This run uses the ASAP7 PDK with modified .lib files. The gates' delay, capacitance and power values were changed, so the results differ from those of the original ASAP7. The other PDK files (.lef, .gds, wire RC) are unchanged.

File: src/rtl/req_grant_arbiter.sv
// ============================================================================
// Module : req_grant_arbiter
// Eight-requester arbiter with a registered one-hot grant, a watchdog-forced
// release, and fixed priority (bit 7 highest). Defining ARB_ROUND_ROBIN_EN
// selects round-robin priority instead.
// Rev    : 1.0  initial release
// ============================================================================
`default_nettype none

module req_grant_arbiter #(
  parameter int TIMEOUT = 15,
  parameter int CNT_W   = 4
) (
  input  logic       clk,
  input  logic       rst_n,
  input  logic [7:0] req,
  input  logic       done,
  output logic [7:0] gnt,
  output logic [2:0] gnt_id,
  output logic       idle,
  output logic       timeout
);

  typedef enum logic [0:0] {
    ST_IDLE  = 1'b0,
    ST_GRANT = 1'b1
  } state_t;

  localparam logic [CNT_W-1:0] c_cnt_last = CNT_W'(TIMEOUT - 1);

  state_t           r_state;
  logic [CNT_W-1:0] r_cnt;
  logic [2:0]       w_win;
  logic             w_take;

  assign w_take = (r_state == ST_IDLE) && (req != 8'h00);

`ifdef ARB_ROUND_ROBIN_EN
  logic [2:0] r_last_id;

  // Search downward from last_id-1; the previous owner (offset 8) is searched last.
  always_comb begin
    w_win = 3'd0;
    for (int s = 8; s >= 1; s--) begin
      if (req[r_last_id - 3'(s)]) w_win = r_last_id - 3'(s);
    end
  end

  always_ff @(posedge clk or negedge rst_n) begin
    if (!rst_n) begin
      r_last_id <= 3'd0;
    end else if (w_take) begin
      r_last_id <= w_win;
    end
  end
`else
  always_comb begin
    w_win = 3'd0;
    for (int i = 0; i < 8; i++) begin
      if (req[i]) w_win = 3'(i);
    end
  end
`endif

  always_ff @(posedge clk or negedge rst_n) begin
    if (!rst_n) begin
      r_state <= ST_IDLE;
      r_cnt   <= '0;
      gnt     <= 8'h00;
      gnt_id  <= 3'd0;
      idle    <= 1'b1;
      timeout <= 1'b0;
    end else begin
      timeout <= 1'b0;
      case (r_state)
        ST_IDLE: begin
          if (w_take) begin
            r_state <= ST_GRANT;
            r_cnt   <= '0;
            gnt     <= 8'h01 << w_win;
            gnt_id  <= w_win;
            idle    <= 1'b0;
          end
        end
        ST_GRANT: begin
          // done has priority over the watchdog at the same edge
          if (done || (r_cnt == c_cnt_last)) begin
            r_state <= ST_IDLE;
            r_cnt   <= '0;
            gnt     <= 8'h00;
            gnt_id  <= 3'd0;
            idle    <= 1'b1;
            timeout <= ~done;
          end else begin
            r_cnt <= r_cnt + 1'b1;
          end
        end
        default: begin
          r_state <= ST_IDLE;
          r_cnt   <= '0;
          gnt     <= 8'h00;
          gnt_id  <= 3'd0;
          idle    <= 1'b1;
        end
      endcase
    end
  end

endmodule

`default_nettype wire

File: config.mk
export PLATFORM = asap7
export DESIGN_NAME = req_grant_arbiter
export DESIGN_NICKNAME = d
export VERILOG_FILES = /design/src/rtl/req_grant_arbiter.sv
export SDC_FILE = /design/constraint.sdc
export NUM_CORES = 1
export LEC_CHECK = 0
export ABC_CLOCK_PERIOD_IN_PS = 550
export BUFFER_PORTS_ARGS = -buffer_cell BUFx2_ASAP7_75t_R
export CORE_MARGIN = 2.5
export CORE_UTILIZATION = 57
export CORNER = WC
export DETAILED_ROUTE_END_ITERATION = 10
export GPL_TIMING_DRIVEN = 0
export HOLD_SLACK_MARGIN = 10.0
export PLACE_DENSITY = 0.84
export SKIP_CTS_REPAIR_TIMING = 1
export SYNTH_ARGS = -nofsm -noshare
export SYNTH_HDL_FRONTEND = slang
export SYNTH_SLANG_ARGS = --single-unit
export WC_NLDM_LIB_FILES = /design/modified/asap7sc7p5t_AO_RVT_SS_nldm_211120.lib /design/modified/asap7sc7p5t_INVBUF_RVT_SS_nldm_220122.lib /design/modified/asap7sc7p5t_OA_RVT_SS_nldm_211120.lib /design/modified/asap7sc7p5t_SIMPLE_RVT_SS_nldm_211120.lib /design/modified/asap7sc7p5t_SEQ_RVT_SS_nldm_220123.lib
File: constraint.sdc
# times in ps, capacitances in fF
create_clock -name clk -period 550 [get_ports clk]
set_input_delay 55 -clock clk [delete_from_list [all_inputs] [get_ports clk]]
set_output_delay 55 -clock clk [all_outputs]
set_load 0.5 [all_outputs]
File: asap7_excerpts/config.mk
# Some lines of asap7/config.mk
# A value set with ?= is a default, which the design's own settings replace.
export DONT_USE_CELLS          = *x1p*_ASAP7* *xp*_ASAP7*
export DONT_USE_CELLS          += SDF* ICG*
export MIN_ROUTING_LAYER       ?= M2
export MIN_CLK_ROUTING_LAYER   ?= M4
export MAX_ROUTING_LAYER       ?= M7
File: asap7_excerpts/tech.lef
# Some lines of asap7/lef/asap7_tech_1x_201209.lef
LAYER M1
  TYPE ROUTING ;
  DIRECTION VERTICAL ;
  PITCH 0.036 ;
  WIDTH 0.018 ;
END M1
LAYER M2
  TYPE ROUTING ;
  DIRECTION HORIZONTAL ;
  WIDTH 0.018 ;
  PITCH 0.045 0.036 ;
END M2
LAYER M3
  TYPE ROUTING ;
  DIRECTION VERTICAL ;
  PITCH 0.036 ;
  WIDTH 0.018 ;
END M3
LAYER M4
  TYPE ROUTING ;
  DIRECTION HORIZONTAL ;
  PITCH 0.048 ;
  WIDTH 0.024 ;
END M4
LAYER M5
  TYPE ROUTING ;
  DIRECTION VERTICAL ;
  PITCH 0.048 ;
  WIDTH 0.024 ;
END M5
LAYER M6
  TYPE ROUTING ;
  DIRECTION HORIZONTAL ;
  PITCH 0.064 ;
  WIDTH 0.032 ;
END M6
LAYER M7
  TYPE ROUTING ;
  DIRECTION VERTICAL ;
  PITCH 0.064 ;
  WIDTH 0.032 ;
  TYPE ROUTING ;
  DIRECTION VERTICAL ;
END M7
# Some lines of asap7/lef/asap7sc7p5t_28_R_1x_220121a.lef
SITE asap7sc7p5t
  CLASS CORE ;
  SIZE 0.054 BY 0.270 ;
END asap7sc7p5t
File: asap7_excerpts/setRC.tcl
# Some lines of asap7/setRC.tcl
# kohm/um and fF/um, for estimates until the routed wires are extracted.
set_layer_rc -layer M2 -resistance 4.62311E-02 -capacitance 1.84542E-01
set_layer_rc -layer M3 -resistance 3.63251E-02 -capacitance 1.53955E-01
set_layer_rc -layer M4 -resistance 2.03083E-02 -capacitance 1.89434E-01
set_layer_rc -layer M5 -resistance 1.93005E-02 -capacitance 1.71593E-01
set_layer_rc -layer M6 -resistance 1.18619E-02 -capacitance 1.76146E-01
set_layer_rc -layer M7 -resistance 1.25311E-02 -capacitance 1.47030E-01
set_wire_rc -signal -resistance 3.23151E-02 -capacitance 1.73323E-01
set_wire_rc -clock -resistance 5.13971E-02 -capacitance 1.44549E-01
File: asap7_excerpts/modified/cells.lib
/* modified .lib: these are not the original PDK's values */
/* An excerpt, not the whole library; the values are the modified ones that the flow read. Cells:
   for some kinds of gate, the type with the most instances after synthesis of the first run. Some
   cells of the worst setup path after synthesis of the first run are included. Delay tables are
   given for some arcs of that path, cut to the rows and columns near its slews and loads. Where
   several tables fit an arc's edges, the slowest sets its delay; tables that set no delay on this
   path are left out. The other tables are samples, cut to their first index points. All files have
   the units and conditions of the first. Everything else is left out. */
/* /design/modified/asap7sc7p5t_AO_RVT_SS_nldm_211120.lib (modified) */
library (asap7sc7p5t_AO_RVT_SS_nldm_211120) {
  delay_model : table_lookup;
  capacitive_load_unit (1,ff);
  leakage_power_unit : "1pW";
  time_unit : "1ps";
  voltage_unit : "1V";
  nom_voltage : 0.63;
  lu_table_template (delay_template_7x7_x1) {
    variable_1 : input_net_transition;
    variable_2 : total_output_net_capacitance;
  }
  power_lut_template (power_template_7x7_x1) {
    variable_1 : input_transition_time;
    variable_2 : total_output_net_capacitance;
  }
  cell (AO21x1_ASAP7_75t_R) {
    area : 0.08748;
    leakage_power () {
      value : 1053.08;
    }
    pin (Y) {
      direction : output;
      function : "(A1 * A2) + (B)";
      max_capacitance : 46.08;
      internal_power () {
        related_pin : "B";
        when : "(!A1 * !A2)";
        rise_power (power_template_7x7_x1) {
          index_1 ("5, 10, 20");
          index_2 ("0.72, 1.44, 2.88");
          values ( \
            "0.0858701, 0.088687, 0.0908398", \
            "0.0833827, 0.0863087, 0.0886649", \
            "0.0788094, 0.0813983, 0.0843298" \
          );
        }
      }
    }
    pin (A1) {
      direction : input;
      capacitance : 0.44762;
    }
    pin (A2) {
      direction : input;
      capacitance : 0.459579;
    }
    pin (B) {
      direction : input;
      capacitance : 0.460353;
    }
  }
  cell (AO32x1_ASAP7_75t_R) {
    area : 0.11664;
    pin (Y) {
      direction : output;
      function : "(A1 * A2 * A3) + (B1 * B2)";
      max_capacitance : 46.08;
      timing () {
        related_pin : "B1";
        timing_sense : positive_unate;
        timing_type : combinational;
        when : "(A1 * A2 * !A3 * B2)";
        cell_rise (delay_template_7x7_x1) {
          index_1 ("5, 10, 20, 40");
          index_2 ("0.72, 1.44, 2.88");
          values ( \
            "30.2764, 35.9052, 45.5333", \
            "31.709, 37.446, 47.0498", \
            "34.6972, 40.3233, 49.9447", \
            "40.5853, 46.2041, 55.8256" \
          );
        }
      }
    }
    pin (A1) {
      direction : input;
      capacitance : 0.406271;
    }
    pin (A2) {
      direction : input;
      capacitance : 0.333083;
    }
    pin (A3) {
      direction : input;
      capacitance : 0.375104;
    }
    pin (B1) {
      direction : input;
      capacitance : 0.361391;
    }
    pin (B2) {
      direction : input;
      capacitance : 0.324592;
    }
  }
}
/* /design/modified/asap7sc7p5t_INVBUF_RVT_SS_nldm_220122.lib (modified) */
library (asap7sc7p5t_INVBUF_RVT_SS_nldm_211120) {
  lu_table_template (delay_template_7x7_x1) {
    variable_1 : input_net_transition;
    variable_2 : total_output_net_capacitance;
  }
  power_lut_template (power_template_7x7_x1) {
    variable_1 : input_transition_time;
    variable_2 : total_output_net_capacitance;
  }
  cell (BUFx3_ASAP7_75t_R) {
    area : 0.08748;
    leakage_power () {
      value : 2206.5;
    }
    pin (Y) {
      direction : output;
      function : "A";
      max_capacitance : 92.16;
      timing () {
        related_pin : "A";
        timing_sense : positive_unate;
        timing_type : combinational;
        cell_rise (delay_template_7x7_x1) {
          index_1 ("10, 20");
          index_2 ("1.44, 2.88");
          values ( \
            "18.474, 21.4435", \
            "21.443, 24.3929" \
          );
        }
      }
    }
    pin (A) {
      direction : input;
      capacitance : 0.564199;
    }
  }
  cell (INVx1_ASAP7_75t_R) {
    area : 0.04374;
    leakage_power () {
      value : 544.512;
    }
    pin (Y) {
      direction : output;
      function : "!A";
      max_capacitance : 46.08;
      internal_power () {
        related_pin : "A";
        rise_power (power_template_7x7_x1) {
          index_1 ("5, 10");
          index_2 ("0.72, 1.44");
          values ( \
            "0.118889, 0.120725", \
            "0.115491, 0.118107" \
          );
        }
      }
    }
    pin (A) {
      direction : input;
      capacitance : 0.474588;
    }
  }
  cell (INVx2_ASAP7_75t_R) {
    area : 0.05832;
    pin (Y) {
      direction : output;
      function : "!A";
      max_capacitance : 92.16;
      timing () {
        related_pin : "A";
        timing_sense : negative_unate;
        timing_type : combinational;
        cell_rise (delay_template_7x7_x1) {
          index_1 ("80, 160, 320");
          index_2 ("1.44, 2.88");
          values ( \
            "28.0134, 38.6844", \
            "36.6687, 51.1921", \
            "47.4623, 67.5152" \
          );
        }
      }
    }
    pin (A) {
      direction : input;
      capacitance : 0.909675;
    }
  }
}
/* /design/modified/asap7sc7p5t_OA_RVT_SS_nldm_211120.lib (modified) */
library (asap7sc7p5t_OA_RVT_SS_nldm_211120) {
  lu_table_template (delay_template_7x7_x1) {
    variable_1 : input_net_transition;
    variable_2 : total_output_net_capacitance;
  }
  cell (OA31x2_ASAP7_75t_R) {
    area : 0.2187;
    pin (Y) {
      direction : output;
      function : "(A1 * B1) + (A2 * B1) + (A3 * B1)";
      max_capacitance : 92.16;
      timing () {
        related_pin : "A1";
        timing_sense : positive_unate;
        timing_type : combinational;
        cell_rise (delay_template_7x7_x1) {
          index_1 ("10, 20, 40, 80");
          index_2 ("2.88, 5.76, 11.52, 23.04");
          values ( \
            "58.7285, 71.9975, 96.0679, 142.424", \
            "62.5538, 75.8512, 99.8956, 146.258", \
            "71.1326, 84.4212, 108.451, 154.802", \
            "86.8305, 100.203, 124.187, 170.568" \
          );
        }
      }
    }
    pin (A1) {
      direction : input;
      capacitance : 0.76367;
    }
    pin (A2) {
      direction : input;
      capacitance : 0.76763;
    }
    pin (A3) {
      direction : input;
      capacitance : 0.933804;
    }
    pin (B1) {
      direction : input;
      capacitance : 0.433527;
    }
  }
  cell (OAI22x1_ASAP7_75t_R) {
    area : 0.1458;
    leakage_power () {
      value : 2722.32;
    }
    pin (Y) {
      direction : output;
      function : "(!A1 * !A2) + (!B1 * !B2)";
      max_capacitance : 46.08;
    }
    pin (A1) {
      direction : input;
      capacitance : 0.917327;
    }
    pin (A2) {
      direction : input;
      capacitance : 1.04605;
    }
    pin (B1) {
      direction : input;
      capacitance : 0.837162;
    }
    pin (B2) {
      direction : input;
      capacitance : 0.965777;
    }
  }
}
/* /design/modified/asap7sc7p5t_SIMPLE_RVT_SS_nldm_211120.lib (modified) */
library (asap7sc7p5t_SIMPLE_RVT_SS_nldm_211120) {
  lu_table_template (delay_template_7x7_x1) {
    variable_1 : input_net_transition;
    variable_2 : total_output_net_capacitance;
  }
  cell (AND5x1_ASAP7_75t_R) {
    area : 0.11664;
    leakage_power () {
      value : 991.084;
    }
    pin (Y) {
      direction : output;
      function : "(A * B * C * D * E)";
      max_capacitance : 368.64;
      timing () {
        related_pin : "A";
        timing_sense : positive_unate;
        timing_type : combinational;
        cell_rise (delay_template_7x7_x1) {
          index_1 ("5, 10, 20");
          index_2 ("5.76, 11.52, 23.04");
          values ( \
            "87.6381, 126.93, 203.826", \
            "88.6831, 127.993, 204.846", \
            "90.9614, 130.278, 207.152" \
          );
        }
      }
    }
    pin (A) {
      direction : input;
      capacitance : 0.557988;
    }
    pin (B) {
      direction : input;
      capacitance : 0.50238;
    }
    pin (C) {
      direction : input;
      capacitance : 0.500844;
    }
    pin (D) {
      direction : input;
      capacitance : 0.50051;
    }
    pin (E) {
      direction : input;
      capacitance : 0.544613;
    }
  }
  cell (NAND2x1_ASAP7_75t_R) {
    area : 0.08748;
    leakage_power () {
      value : 571.144;
    }
    pin (Y) {
      direction : output;
      function : "(!A) + (!B)";
      max_capacitance : 46.08;
      timing () {
        related_pin : "A";
        timing_sense : negative_unate;
        timing_type : combinational;
        cell_rise (delay_template_7x7_x1) {
          index_1 ("5, 10, 20");
          index_2 ("0.72, 1.44, 2.88");
          values ( \
            "14.3414, 18.8888, 27.7922", \
            "15.9167, 20.5032, 29.4434", \
            "19.3061, 23.8648, 32.8053" \
          );
        }
      }
    }
    pin (A) {
      direction : input;
      capacitance : 1.06363;
    }
    pin (B) {
      direction : input;
      capacitance : 1.06311;
    }
  }
  cell (NOR2x1_ASAP7_75t_R) {
    area : 0.08748;
    leakage_power () {
      value : 1650.09;
    }
    pin (Y) {
      direction : output;
      function : "(!A * !B)";
      max_capacitance : 46.08;
      timing () {
        related_pin : "A";
        timing_sense : negative_unate;
        timing_type : combinational;
        cell_rise (delay_template_7x7_x1) {
          index_1 ("5, 10, 20");
          index_2 ("0.72, 1.44");
          values ( \
            "11.4347, 15.2477", \
            "12.773, 16.6143", \
            "15.0898, 18.9599" \
          );
        }
      }
    }
    pin (A) {
      direction : input;
      capacitance : 0.902597;
    }
    pin (B) {
      direction : input;
      capacitance : 0.917428;
    }
  }
  cell (OR2x2_ASAP7_75t_R) {
    area : 0.08748;
    leakage_power () {
      value : 1781.12;
    }
    pin (Y) {
      direction : output;
      function : "(A) + (B)";
      max_capacitance : 92.16;
      timing () {
        related_pin : "A";
        timing_sense : positive_unate;
        timing_type : combinational;
        cell_rise (delay_template_7x7_x1) {
          index_1 ("20, 40, 80");
          index_2 ("1.44, 2.88, 5.76");
          values ( \
            "23.3916, 27.3134, 34.4418", \
            "28.6486, 32.5458, 39.6625", \
            "36.8858, 40.871, 48.0384" \
          );
        }
      }
    }
    pin (A) {
      direction : input;
      capacitance : 0.534528;
    }
    pin (B) {
      direction : input;
      capacitance : 0.550108;
    }
  }
  cell (TIEHIx1_ASAP7_75t_R) {
    area : 0.04374;
    leakage_power () {
      value : 0.643256;
    }
    pin (H) {
      direction : output;
      function : "1";
    }
  }
  cell (XNOR2x2_ASAP7_75t_R) {
    area : 0.16038;
    leakage_power () {
      value : 2394.37;
    }
    pin (Y) {
      direction : output;
      function : "(A * B) + (!A * !B)";
      max_capacitance : 92.16;
      timing () {
        related_pin : "A";
        timing_sense : positive_unate;
        timing_type : combinational;
        when : "B";
        cell_rise (delay_template_7x7_x1) {
          index_1 ("5, 10");
          index_2 ("1.44, 2.88");
          values ( \
            "20.9468, 24.8126", \
            "21.8161, 25.6833" \
          );
        }
      }
    }
    pin (A) {
      direction : input;
      capacitance : 1.13676;
    }
    pin (B) {
      direction : input;
      capacitance : 1.08208;
    }
  }
}
/* /design/modified/asap7sc7p5t_SEQ_RVT_SS_nldm_220123.lib (modified) */
library (asap7sc7p5t_SEQ_RVT_SS_nldm_220123) {
  lu_table_template (delay_template_7x7) {
    variable_1 : input_net_transition;
    variable_2 : total_output_net_capacitance;
  }
  power_lut_template (passive_power_template_7x1) {
    variable_1 : input_transition_time;
  }
  cell (DFFASRHQNx1_ASAP7_75t_R) {
    area : 0.37908;
    leakage_power () {
      value : 3123.42;
    }
    pin (QN) {
      direction : output;
      function : "IQN";
      max_capacitance : 46.08;
      timing () {
        related_pin : "CLK";
        timing_sense : non_unate;
        timing_type : rising_edge;
        cell_fall (delay_template_7x7) {
          index_1 ("5, 10");
          index_2 ("2.88, 5.76, 11.52");
          values ( \
            "127.79, 153.066, 193.245", \
            "130.072, 155.332, 195.555" \
          );
        }
      }
    }
    pin (CLK) {
      direction : input;
      capacitance : 0.468701;
      internal_power () {
        when : "(!D * !RESETN * !SETN * !QN)";
        rise_power (passive_power_template_7x1) {
          index_1 ("5, 10, 20");
          values ( \
            "0.222881, 0.221231, 0.218616" \
          );
        }
      }
    }
    pin (D) {
      direction : input;
      capacitance : 0.570036;
    }
    pin (RESETN) {
      direction : input;
      capacitance : 0.760347;
    }
    pin (SETN) {
      direction : input;
      capacitance : 1.10852;
    }
    ff (IQN,IQNN) {
      clear : "!SETN";
      clocked_on : "CLK";
      next_state : "!D";
      preset : "!RESETN";
    }
  }
}
# results with the modified .lib
# Word-level counts from Yosys, hierarchy flattened
# Index checks and enable logic that the tools add are counted.
dict set report op_classes {
  reduce_logical 4
  shift 1
  bitwise 2
  eq_ne 3
  add_sub_neg 1
  n_mux 24
}
# op n
set op_table {}
lappend op_table {{3-bit two-way mux} 7}
lappend op_table {{8-bit two-way mux} 2}
lappend op_table {{8-bit one-hot mux with 2 select lines} 1}
lappend op_table {{4-bit two-way mux} 2}
lappend op_table {{4-bit one-hot mux with 2 select lines} 1}
lappend op_table {{8-bit nonzero test} 1}
lappend op_table {{1-bit by 3-bit left shift with 8-bit output, first input constant} 1}
lappend op_table {{1-bit two-way mux} 7}
lappend op_table {{3-bit one-hot mux with 2 select lines} 1}
lappend op_table {{4-bit by 1-bit adder with 4-bit output, second input constant} 1}
lappend op_table {{4-bit equality test, second input constant} 1}
lappend op_table {{1-bit one-hot mux with 2 select lines} 2}
lappend op_table {{2-bit two-way mux} 1}
lappend op_table {{2-bit by 1-bit != test with 1-bit output, second input constant} 1}
lappend op_table {{2-bit != test, second input constant} 1}
lappend op_table {{1-bit inverter} 2}
lappend op_table {{2-bit AND reduction} 1}
lappend op_table {{1-bit logical AND} 1}
lappend op_table {{1-bit logical OR} 1}
dict set report totals {
  elab_cells 41
  reg_bits 18
}

# Longest topological paths before layout
# Gate-level depths: netlist of the first run.
dict set report logic_depth {
  depth_word 10
  depth_mapped 5
  ltp_nobuf 4
}

# Worst setup path before layout of the first run
# Ideal clock, no wire load.
dict set report synth_timing {
  path_type {reg-to-reg}
  startpoint {register r_cnt[0]}
  endpoint {register gnt[3]}
  setup_time_ps 39.8
  required_ps 510.2
  stages_incl_launch_ff 6
  arrival_time_ps 336.7
  slack_ps 173.4
  path_cell_list {DFFASRHQNx1 INVx2 OA31x2 OR2x2 AO32x1 BUFx3}
}
dict set report synth_between {
  elab_chain_len 4
}
# element line
set synth_rtl {}
lappend synth_rtl {{from (decl)} 32} ;# logic [CNT_W-1:0] r_cnt;
lappend synth_rtl {{from (signal assigned)} 95} ;# r_cnt <= r_cnt + 1'b1;
lappend synth_rtl {{4-bit equality test} 87} ;# if (done || (r_cnt == c_cnt_last)) begin
lappend synth_rtl {{1-bit logical OR} 87}
lappend synth_rtl {{2-bit by 1-bit != test with 1-bit output (no line)} --}
lappend synth_rtl {{2-bit AND reduction (no line)} --}
lappend synth_rtl {{to (signal assigned)} 80} ;# gnt <= 8'h01 << w_win;
lappend synth_rtl {{to (decl)} 18} ;# output logic [7:0] gnt,
# Every way passes these cells.
# A chain may end at the register's enable or synchronous reset.

# Final worst setup path of the first run
dict set report layout_timing {
  startpoint {register r_cnt[0]}
  endpoint {register gnt[5]}
}
# The elaborated chain is that of the path after synthesis.

# The excerpt's cells in the synthesized netlist of the first run
# lib_cell n total_area_um2
set synth_cell_usage {}
lappend synth_cell_usage {INVx1 21 0.919}
lappend synth_cell_usage {DFFASRHQNx1 18 6.823}
lappend synth_cell_usage {AO21x1 7 0.612}
lappend synth_cell_usage {OR2x2 5 0.437}
lappend synth_cell_usage {OAI22x1 4 0.583}
lappend synth_cell_usage {AO32x1 4 0.467}
lappend synth_cell_usage {BUFx3 4 0.350}
lappend synth_cell_usage {NOR2x1 4 0.350}
lappend synth_cell_usage {NAND2x1 2 0.175}
lappend synth_cell_usage {OA31x2 1 0.219}
lappend synth_cell_usage {XNOR2x2 1 0.160}
lappend synth_cell_usage {AND5x1 1 0.117}
lappend synth_cell_usage {INVx2 1 0.058}
lappend synth_cell_usage {TIEHIx1 1 0.044}
lappend synth_cell_usage {{types not in the excerpt (12)} 21 2.493}
lappend synth_cell_usage {total 95 13.807}

# Cell delays on the worst setup path before layout of the first run
# Ideal clock, no wire load.
dict set report synth_launch {
  path_type {reg-to-reg}
  launch_clock_arrival_ps 0.0
}
# lib_cell arc edge_in_out input_slew_ps load_fF arc_delay_ps
set synth_arcs {}
lappend synth_arcs {DFFASRHQNx1 {CLK to QN} {rise to fall} 0.0 3.65 132.3}
lappend synth_arcs {INVx2 {A to Y} {fall to rise} 82.8 1.84 31.3}
lappend synth_arcs {OA31x2 {A1 to Y} {rise to rise} 38.5 5.98 84.7}
lappend synth_arcs {OR2x2 {A to Y} {rise to rise} 64.5 2.42 36.4}
lappend synth_arcs {AO32x1 {B1 to Y} {rise to rise} 18.5 0.56 33.0}
lappend synth_arcs {BUFx3 {A to Y} {rise to rise} 18.0 0.57 19.1}
dict set report synth_capture {
  arrival_time_ps 336.7
  required_ps 510.2
  slack_ps 173.4
}

# results with the modified .lib
==> out/metrics.cfg, run 1 <==
[cells_and_area]
syn_to_final_growth_pct=29.3
fin_area_um2=17.8
drive_gt1_share_pct=32.9
final_net_count=155
diodes=0

[cts]
cts_buffers=3
clock_sinks=18
clk_pin_slew_ps=37
h-tree-depth=1
cts_tree=built
cts_root_buffer=BUFx2
clockBufferDepth=2
clock_latency_ps=51

[power]
powerDensity_nw_per_um2=5530
peakVddDrop_mv=2.95
leakage_uw=0.133

[global_route]
m2_usage_pct=6.04
first_global_vias=967
grt_max_degree=19
grt_pass1_wl_um=446
gr-usage-m4_pct=2.13
groute.usage.overall_pct=3.52
top_usage_layer=M3
grtUsagem3_pct=7.07
grt-ovfl-total=0

[worst_setup_path]
crit_path_end_kind=register
critPathLaunchType=register
crit_fanout=8
reg2reg_depth=5
crit_type=register to register
arrival_ps=427
crit_required_ps=570

[drt]
wire_per_inst_um=1.64
drt_iter0_drc=14
drc=0
vias_per_cell=5.74
dr_total_vias=1016
wirelength_um=290
drt_first_pass_iters=4
ant_nets=0

[job]
maxCapViolations=0

[placement]
place_hpwl_um=237
place.port_buffers=23
placed_area_um2=17.2
gp_congestion=0.495

[die]
ios=24
die_h_um=9.92
rows=17
initial_core_util_pct=61.9
core_um2=22.3
fp.dieW_um=9.92
dieArea_um2=98.4

[outcome]
status=completed

[sta]
slew_viol_final=0
period_minus_slack_ps=408
tightest_slew_ps=98.0
finalSetupViolations=0
max_slew_margin_pct=69.4
tns_ps=0
rsz0062_at_grt=false
fin_skew_ps=4.42
fmax_mhz=2450
final_hold_viol_count=0
period_share_pct=74.1

[hold_path]
hp-class=input port to async pin

[synth]
yosysSeqAreaShare_pct=49.4
syn_area_um2=13.8
yosysWarnings=1
syn_area_per_cell_um2=0.145
synth_cells=95
synth_cell_types=26
ys_ff_latch=18

==> report_power, final <==
group          internal (uW)  total [uW]  switching (uW)
combinational           22.4        40.9            18.4
sequential              34.3        38.5            4.12
clock                   10.1        19.3            9.17
total                   66.9        98.7            31.7
==> state kept, by name, summed over array words and instances (netlist names) <==
register  flops
gnt           8
r_cnt         4
gnt_id        3
idle          1
r_state       1
timeout       1
==> path summary, 6_finish.rpt <==
check	startpoint	end	slack (ps)
max	r_cnt[0]	gnt[5]	142
min	rst_n	idle	13
max reg2reg	r_cnt[0]	gnt[5]	142
min reg2reg	gnt[4]	gnt[4]	103
max in group asynchronous	rst_n	r_cnt[2]	450
min in group clk	req[7]	gnt[7]	26
==> final cells by class <==
class / count / area (um^2)
buffer: 5 / 0.423
sequential: 18 / 6.82
inverter: 22 / 0.977
tap: 34 / 0.991
multi-input combinational: 49 / 5.54
clock buffer: 4 / 0.335
fill: 106 / 4.46
timing repair buffer: 27 / 1.97
tie: 18 / 0.787
==> cells by family after synthesis <==
group	Yosys count	synth area share, %
AOI/OAI and AO/OA	25	21.9
xor gates and xnor gates	1	1.16
other	1	0.317
DFF	18	49.4
buffers and inverters	27	10.1
and+or+nand+nor	23	17.1
==> cell usage after synthesis <==
library cell | count | share of area (%)
INVx2 | 1 | 0.42
AO32x1 | 4 | 3.4
BUFx3 | 4 | 2.5
AO21x1 | 7 | 4.4
AND4x1 | 1 | 0.74
OAI21x1 | 1 | 0.84
OA31x2 | 1 | 1.6
NAND2x1 | 2 | 1.3
BUFx2 | 1 | 0.53
NOR2x1 | 4 | 2.5
TIEHIx1 | 1 | 0.32
AO22x1 | 4 | 3.8
OR4x1 | 3 | 2.2
AND2x2 | 1 | 0.63
OR3x1 | 3 | 1.9
AOI21x1 | 3 | 2.5
NOR3x2 | 1 | 2.1
NOR2x2 | 1 | 1.1
DFFASRHQNx1 | 18 | 49
OAI22x1 | 4 | 4.2
XNOR2x2 | 1 | 1.2
AND5x1 | 1 | 0.84
AO221x1 | 1 | 1.1
AND3x1 | 1 | 0.63
OR2x2 | 5 | 3.2
INVx1 | 21 | 6.7
==> cells in the final DEF (no fill, tap or decap) <==
cell type,n
XNOR2x2,1
OA31x2,1
OAI21x1,1
AO22x1,4
OAI22x1,4
AO32x1,4
NAND2x1,2
BUFx3,4
AO21x1,7
AND3x1,1
DFFASRHQNx1,18
NOR3x2,1
NOR2x2,1
AO221x1,1
OR2x2,5
OR3x1,3
TIEHIx1,18
AOI21x1,3
BUFx2,31
OR4x1,3
AND5x1,1
BUFx4f,1
INVx1,21
INVx2,1
NOR2x1,4
AND2x2,1
AND4x1,1
==> critical path: stages (launching register included) <==
cell         delay [ps]
DFFASRHQNx1         152
INVx2                35
OA31x2               90
OR2x2                42
AO32x1               37
BUFx3                20
==> metal layers <==
layer,up-vias,wire length [um]
M4,18,38
M3,71,142
M1,393,-
M7,-,0
M6,0,0
M2,534,87
M5,0,22
==> stage by stage <==
step | utilization, % | total power (uW) | std cells | hold slack [ps] | setup slack (ps)
detailed placement | 77.2 | 79.9 | 169 | 59.8 | 152
global placement | 77.2 | 78.7 | 169 | 59.7 | 157
finish | 80.0 | 98.7 | 177 | 13.0 | 142
global route | 80.0 | 102 | 177 | 14.4 | 129
CTS | 78.7 | 98.9 | 173 | -10.7 | 143
floorplan | - | 66.1 | 112 | 2.30 | 173
Power figures use the tool's default switching activity.
==> inputs of run 2 (changes only) <==
Settings changed: ABC_CLOCK_PERIOD_IN_PS 550 to 410, CORE_UTILIZATION 57 to 53, PLACE_DENSITY 0.84 to 0.79.
Clock period 550 ps to 410 ps, I/O delays scaled along.
# results with the modified .lib
==> out/metrics.cfg, run 2 (synthesized netlist as in run 1, its figures left out) <==
[sta]
tightest_slew_ps=90.6  ; -7.35 ps
final_hold_viol_count=0  ; unchanged
slew_viol_final=0  ; unchanged
period_share_pct=92.1  ; +18 points
period_minus_slack_ps=378  ; -30.0 ps
tns_ps=0  ; unchanged
finalSetupViolations=0  ; unchanged
fmax_mhz=2650  ; +7.9%
rsz0062_at_grt=false
max_slew_margin_pct=71.7  ; +2.3 points
fin_skew_ps=3.01  ; -1.41 ps

[worst_setup_path]
arrival_ps=399  ; -28 ps
critPathLaunchType=register
crit_fanout=8  ; unchanged
crit_type=register to register
crit_path_end_kind=register
crit_required_ps=431  ; -138 ps

[drt]
vias_per_cell=5.47  ; -4.8%
drc=0  ; unchanged
wirelength_um=279  ; -3.8%
ant_nets=0  ; unchanged
drt_first_pass_iters=2  ; -2
dr_total_vias=995  ; -2.1%
wire_per_inst_um=1.53  ; -6.4%
drt_iter0_drc=18  ; +4

[cells_and_area]
reg_top3=gnt x8, r_cnt x4, gnt_id x3
drive_gt1_share_pct=34.2  ; +1.4 points
nFillCells=128  ; +21%
final_common_cell=BUFx2
final_net_count=158  ; +1.9%
layout_common_cells=33 x BUFx2, 21 x INVx1, 18 x DFFASRHQNx1, 18 x TIEHIx1, 7 x AO21x1
top_register=gnt
syn_to_final_growth_pct=31.4
largest_reg_flops=8  ; unchanged
diodes=0  ; unchanged

[global_route]
first_global_vias=952  ; -1.6%
grt_pass1_wl_um=445  ; -0.22%
grt_max_degree=19  ; unchanged
grt-ovfl-total=0  ; unchanged
groute.usage.overall_pct=3.38  ; -0.15 points

[power]
finalPower_uw=134  ; +35%
peakVddDrop_mv=5.69  ; +93%
powerDensity_nw_per_um2=7370  ; +33%
leakage_uw=0.136  ; +2.0%

[die]
die_h_um=10.1  ; +1.8%
core_um2=24.4  ; +9.4%
initial_core_util_pct=56.6  ; -5.3 points
fp.dieW_um=10.1  ; +1.8%
dieArea_um2=102  ; +3.7%
rows=18  ; +1
ios=24  ; unchanged

[job]
maxCapViolations=0  ; unchanged

[hold_path]
hp-class=input port to register

[cts]
cts_buffers=3  ; unchanged
cts_root_buffer=BUFx2
cts_tree=built
clock_sinks=18  ; unchanged
clock_latency_ps=51  ; about the same
clockBufferDepth=2  ; unchanged
clk_pin_slew_ps=40  ; +3 ps
h-tree-depth=1  ; unchanged

[placement]
place_hpwl_um=229  ; -3.3%
place.port_buffers=23  ; unchanged
gp_congestion=0.483  ; -2.3%

[outcome]
status=completed

run 2: cell types whose count changed in the layout (fill, tap and decap cells not counted):
cell	change
BUFx2	+2
BUFx3	+1
run 2: path summary, 6_finish.rpt:
path | from | endpoint | slack [ps] | cells past startpoint
worst max-delay path | r_state | gnt[5] | 32 | 5
worst min-delay path | req[5] | gnt[1] | 13 | 3
worst max register to register | r_state | gnt[5] | 32 | 5
worst min register to register | gnt[0] | gnt[0] | 103 | 1
max in group asynchronous | rst_n | gnt[4] | 329 | 5
min in group asynchronous | rst_n | idle | 16 | 5
run 2: through the flow:
step / util, % / std cells / hold slack [ps] / cell area, um^2 / worst slack (ps)
floorplan: - / 112 / -11.7 / 14.6 / 33.4
global placement: 70.8 / 171 / 46.5 / 17.3 / 15.0
detailed placement: 70.8 / 171 / 46.6 / 17.3 / 13.0
CTS: 72.2 / 175 / -25.0 / 17.6 / 5.52
global route: 74.3 / 182 / 12.0 / 18.1 / 19.2
finish: 74.3 / 182 / 13.4 / 18.1 / 32.3
run 2: cell type report:
type	instances	area [um^2]	area share (%)
Buffer	5	0.423	2.33
Clock buffer	4	0.335	1.85
Inverter	22	0.977	5.39
Multi-Input combinational cell	49	5.54	30.5
Sequential cell	18	6.82	37.6
Tap cell	36	1.05	5.79
Tie cell	18	0.787	4.34
Timing Repair Buffer	30	2.20	12.1
run 2: critical path: stages, from the launching register on:
cell	delay, ps
DFFASRHQNx1	136
NOR2x1	29
OA31x2	85
OR2x2	41
AO32x1	36
BUFx3	20
run 2: power breakdown:
part / switching [uW] / internal (uW)
Sequential: 4.72 / 46.1
Clock: 12.6 / 13.6
Combinational: 25.1 / 31.5
run 2: per-layer routing:
layer	wire [um]	GRT usage [%]	vias up
M4	37	1.92	16
M6	0	0	0
M7	0	0	-
M2	90	6.73	515
M3	127	6.07	65
M1	-	-	399
M5	24	1.99	0
==> inputs of run 3 (changes only) <==
Settings changed: CORE_UTILIZATION 53 to 30, PLACE_DENSITY 0.79 to 0.51.
# results with the modified .lib
==> out/metrics.cfg, run 3 (synthesized netlist as in run 1, its figures left out) <==
[placement]
place.port_buffers=23  ; unchanged
dp.cells=183  ; +7.0%
gp_congestion=0.483  ; about the same
place_hpwl_um=234  ; +2.1%
placed_area_um2=17.6  ; +2.0%

[global_route]
first_global_vias=918  ; -3.6%
grt_pass1_wl_um=448  ; +0.67%
grt_max_degree=19  ; unchanged
grt-ovfl-total=0  ; unchanged
groute.usage.overall_pct=2.56  ; -0.82 points

[sta]
rsz0062_at_grt=false
slew_viol_final=0  ; unchanged
period_share_pct=92.3  ; +0.21 points
tns_ps=0  ; unchanged
max_slew_margin_pct=70.5  ; -1.1 points
fin_skew_ps=4.28  ; +1.26 ps
tightest_slew_ps=94.3  ; +3.67 ps
final_hold_viol_count=0  ; unchanged
finalSetupViolations=0  ; unchanged
fmax_mhz=2640  ; -0.23%
period_minus_slack_ps=379  ; +0.852 ps

[worst_setup_path]
crit_path_end_kind=register
rr_startpoint=r_state
critPathLaunchType=register
arrival_ps=400  ; about the same
crit_type=register to register
reg2reg_depth=5  ; unchanged
reg2reg_to=gnt[6]
crit_fanout=8  ; unchanged
r2r_slack_ps=31  ; about the same
startpoint=r_state
crit_required_ps=431  ; about the same

[die]
core_um2=43.4  ; +78%
fp.dieW_um=11.8  ; +17%
rows=24  ; +6
ios=24  ; unchanged
die_h_um=11.8  ; +17%
initial_core_util_pct=31.8  ; -25 points
dieArea_um2=139  ; +36%

[cells_and_area]
final_util_pct=42.6  ; -32 points
fin_area_um2=18.5  ; +1.9%
instances_no_fill=194  ; +6.6%
syn_to_final_growth_pct=33.9
drive_gt1_share_pct=34.2  ; unchanged
largest_reg_flops=8  ; unchanged
top_register=gnt
final_common_cell=BUFx2
final_net_count=158  ; unchanged
layout_common_cells=33 x BUFx2, 21 x INVx1, 18 x DFFASRHQNx1, 18 x TIEHIx1, 7 x AO21x1
diodes=0  ; unchanged
reg_top3=gnt x8, r_cnt x4, gnt_id x3

[cts]
clock_latency_ps=52  ; about the same
h-tree-depth=1  ; unchanged
cts_buffers=3  ; unchanged
clockBufferDepth=2  ; unchanged
clock_sinks=18  ; unchanged
cts_tree=built
cts_root_buffer=BUFx2
clk_pin_slew_ps=40  ; about the same

[outcome]
status=completed

[hold_path]
hold-path-cell-count=3  ; unchanged
hold_start=req[5]
min_to=gnt[1]
hp-class=input port to register

[drt]
drt_first_pass_iters=3  ; +1
wire_per_inst_um=1.47  ; -3.8%
drc=0  ; unchanged
dr_total_vias=990  ; -0.50%
wirelength_um=286  ; +2.5%
drt_iter0_drc=36  ; +18
vias_per_cell=5.10  ; -6.7%
ant_nets=0  ; unchanged

[power]
peakVddDrop_mv=1.88  ; -67%
powerDensity_nw_per_um2=7240  ; -1.7%
leakage_uw=0.136  ; unchanged

[job]
maxCapViolations=0  ; unchanged

[run 3: worst max path at each step]
stage / to / slack (ps) / cells past startpoint
floorplan: gnt[3] / 33 / 5
global placement: gnt[5] / 12 / 5
detailed placement: gnt[5] / 10 / 5
CTS: gnt[5] / 4 / 5
global route: gnt[5] / 18 / 5
finish: gnt[6] / 31 / 5
[run 3: layer usage]
| layer | share of wire, % | up-vias | GRT usage [%] | wire length, um |
|---|---|---|---|---|
| M2 | 38 | 532 | 5.20 | 108 |
| M4 | 10 | 21 | 1.59 | 29 |
| M1 | - | 399 | - | - |
| M6 | 0 | 0 | 0 | 0 |
| M5 | 9.1 | 0 | 1.60 | 26 |
| M7 | 0 | - | 0 | 0 |
| M3 | 43 | 38 | 4.33 | 122 |
[run 3: per-stage QoR]
stage	hold slack (ps)	power [uW]	setup WS [ps]
after global routing	10.3	140	17.5
after global placement	48.0	107	12.3
after CTS	-25.1	133	4.23
after detailed placement	48.8	107	10.4
final	12.0	134	31.4
after floorplan	-11.7	88.6	33.4
[run 3: critical path, cell delays in order (launching register included)]
cell	delay, ps
DFFASRHQNx1	136
NOR2x1	29
OA31x2	85
OR2x2	41
AO32x1	36
BUFx3	20
[run 3: final cells by class]
type	instances	area [um^2]
Clock buffer	4	0.335
Tie cell	18	0.787
Timing Repair Buffer	30	2.20
Tap cell	48	1.40
Buffer	5	0.423
Fill cell	251	24.9
Inverter	22	0.977
Sequential cell	18	6.82
Multi-Input combinational cell	49	5.54
[run 3: power by group]
group	leakage [uW]	switching [uW]	internal, uW	total, uW
clock	0.00368	13.0	13.6	26.6
sequential	0.0287	4.20	46.0	50.3
combinational	0.104	25.4	31.5	57.0
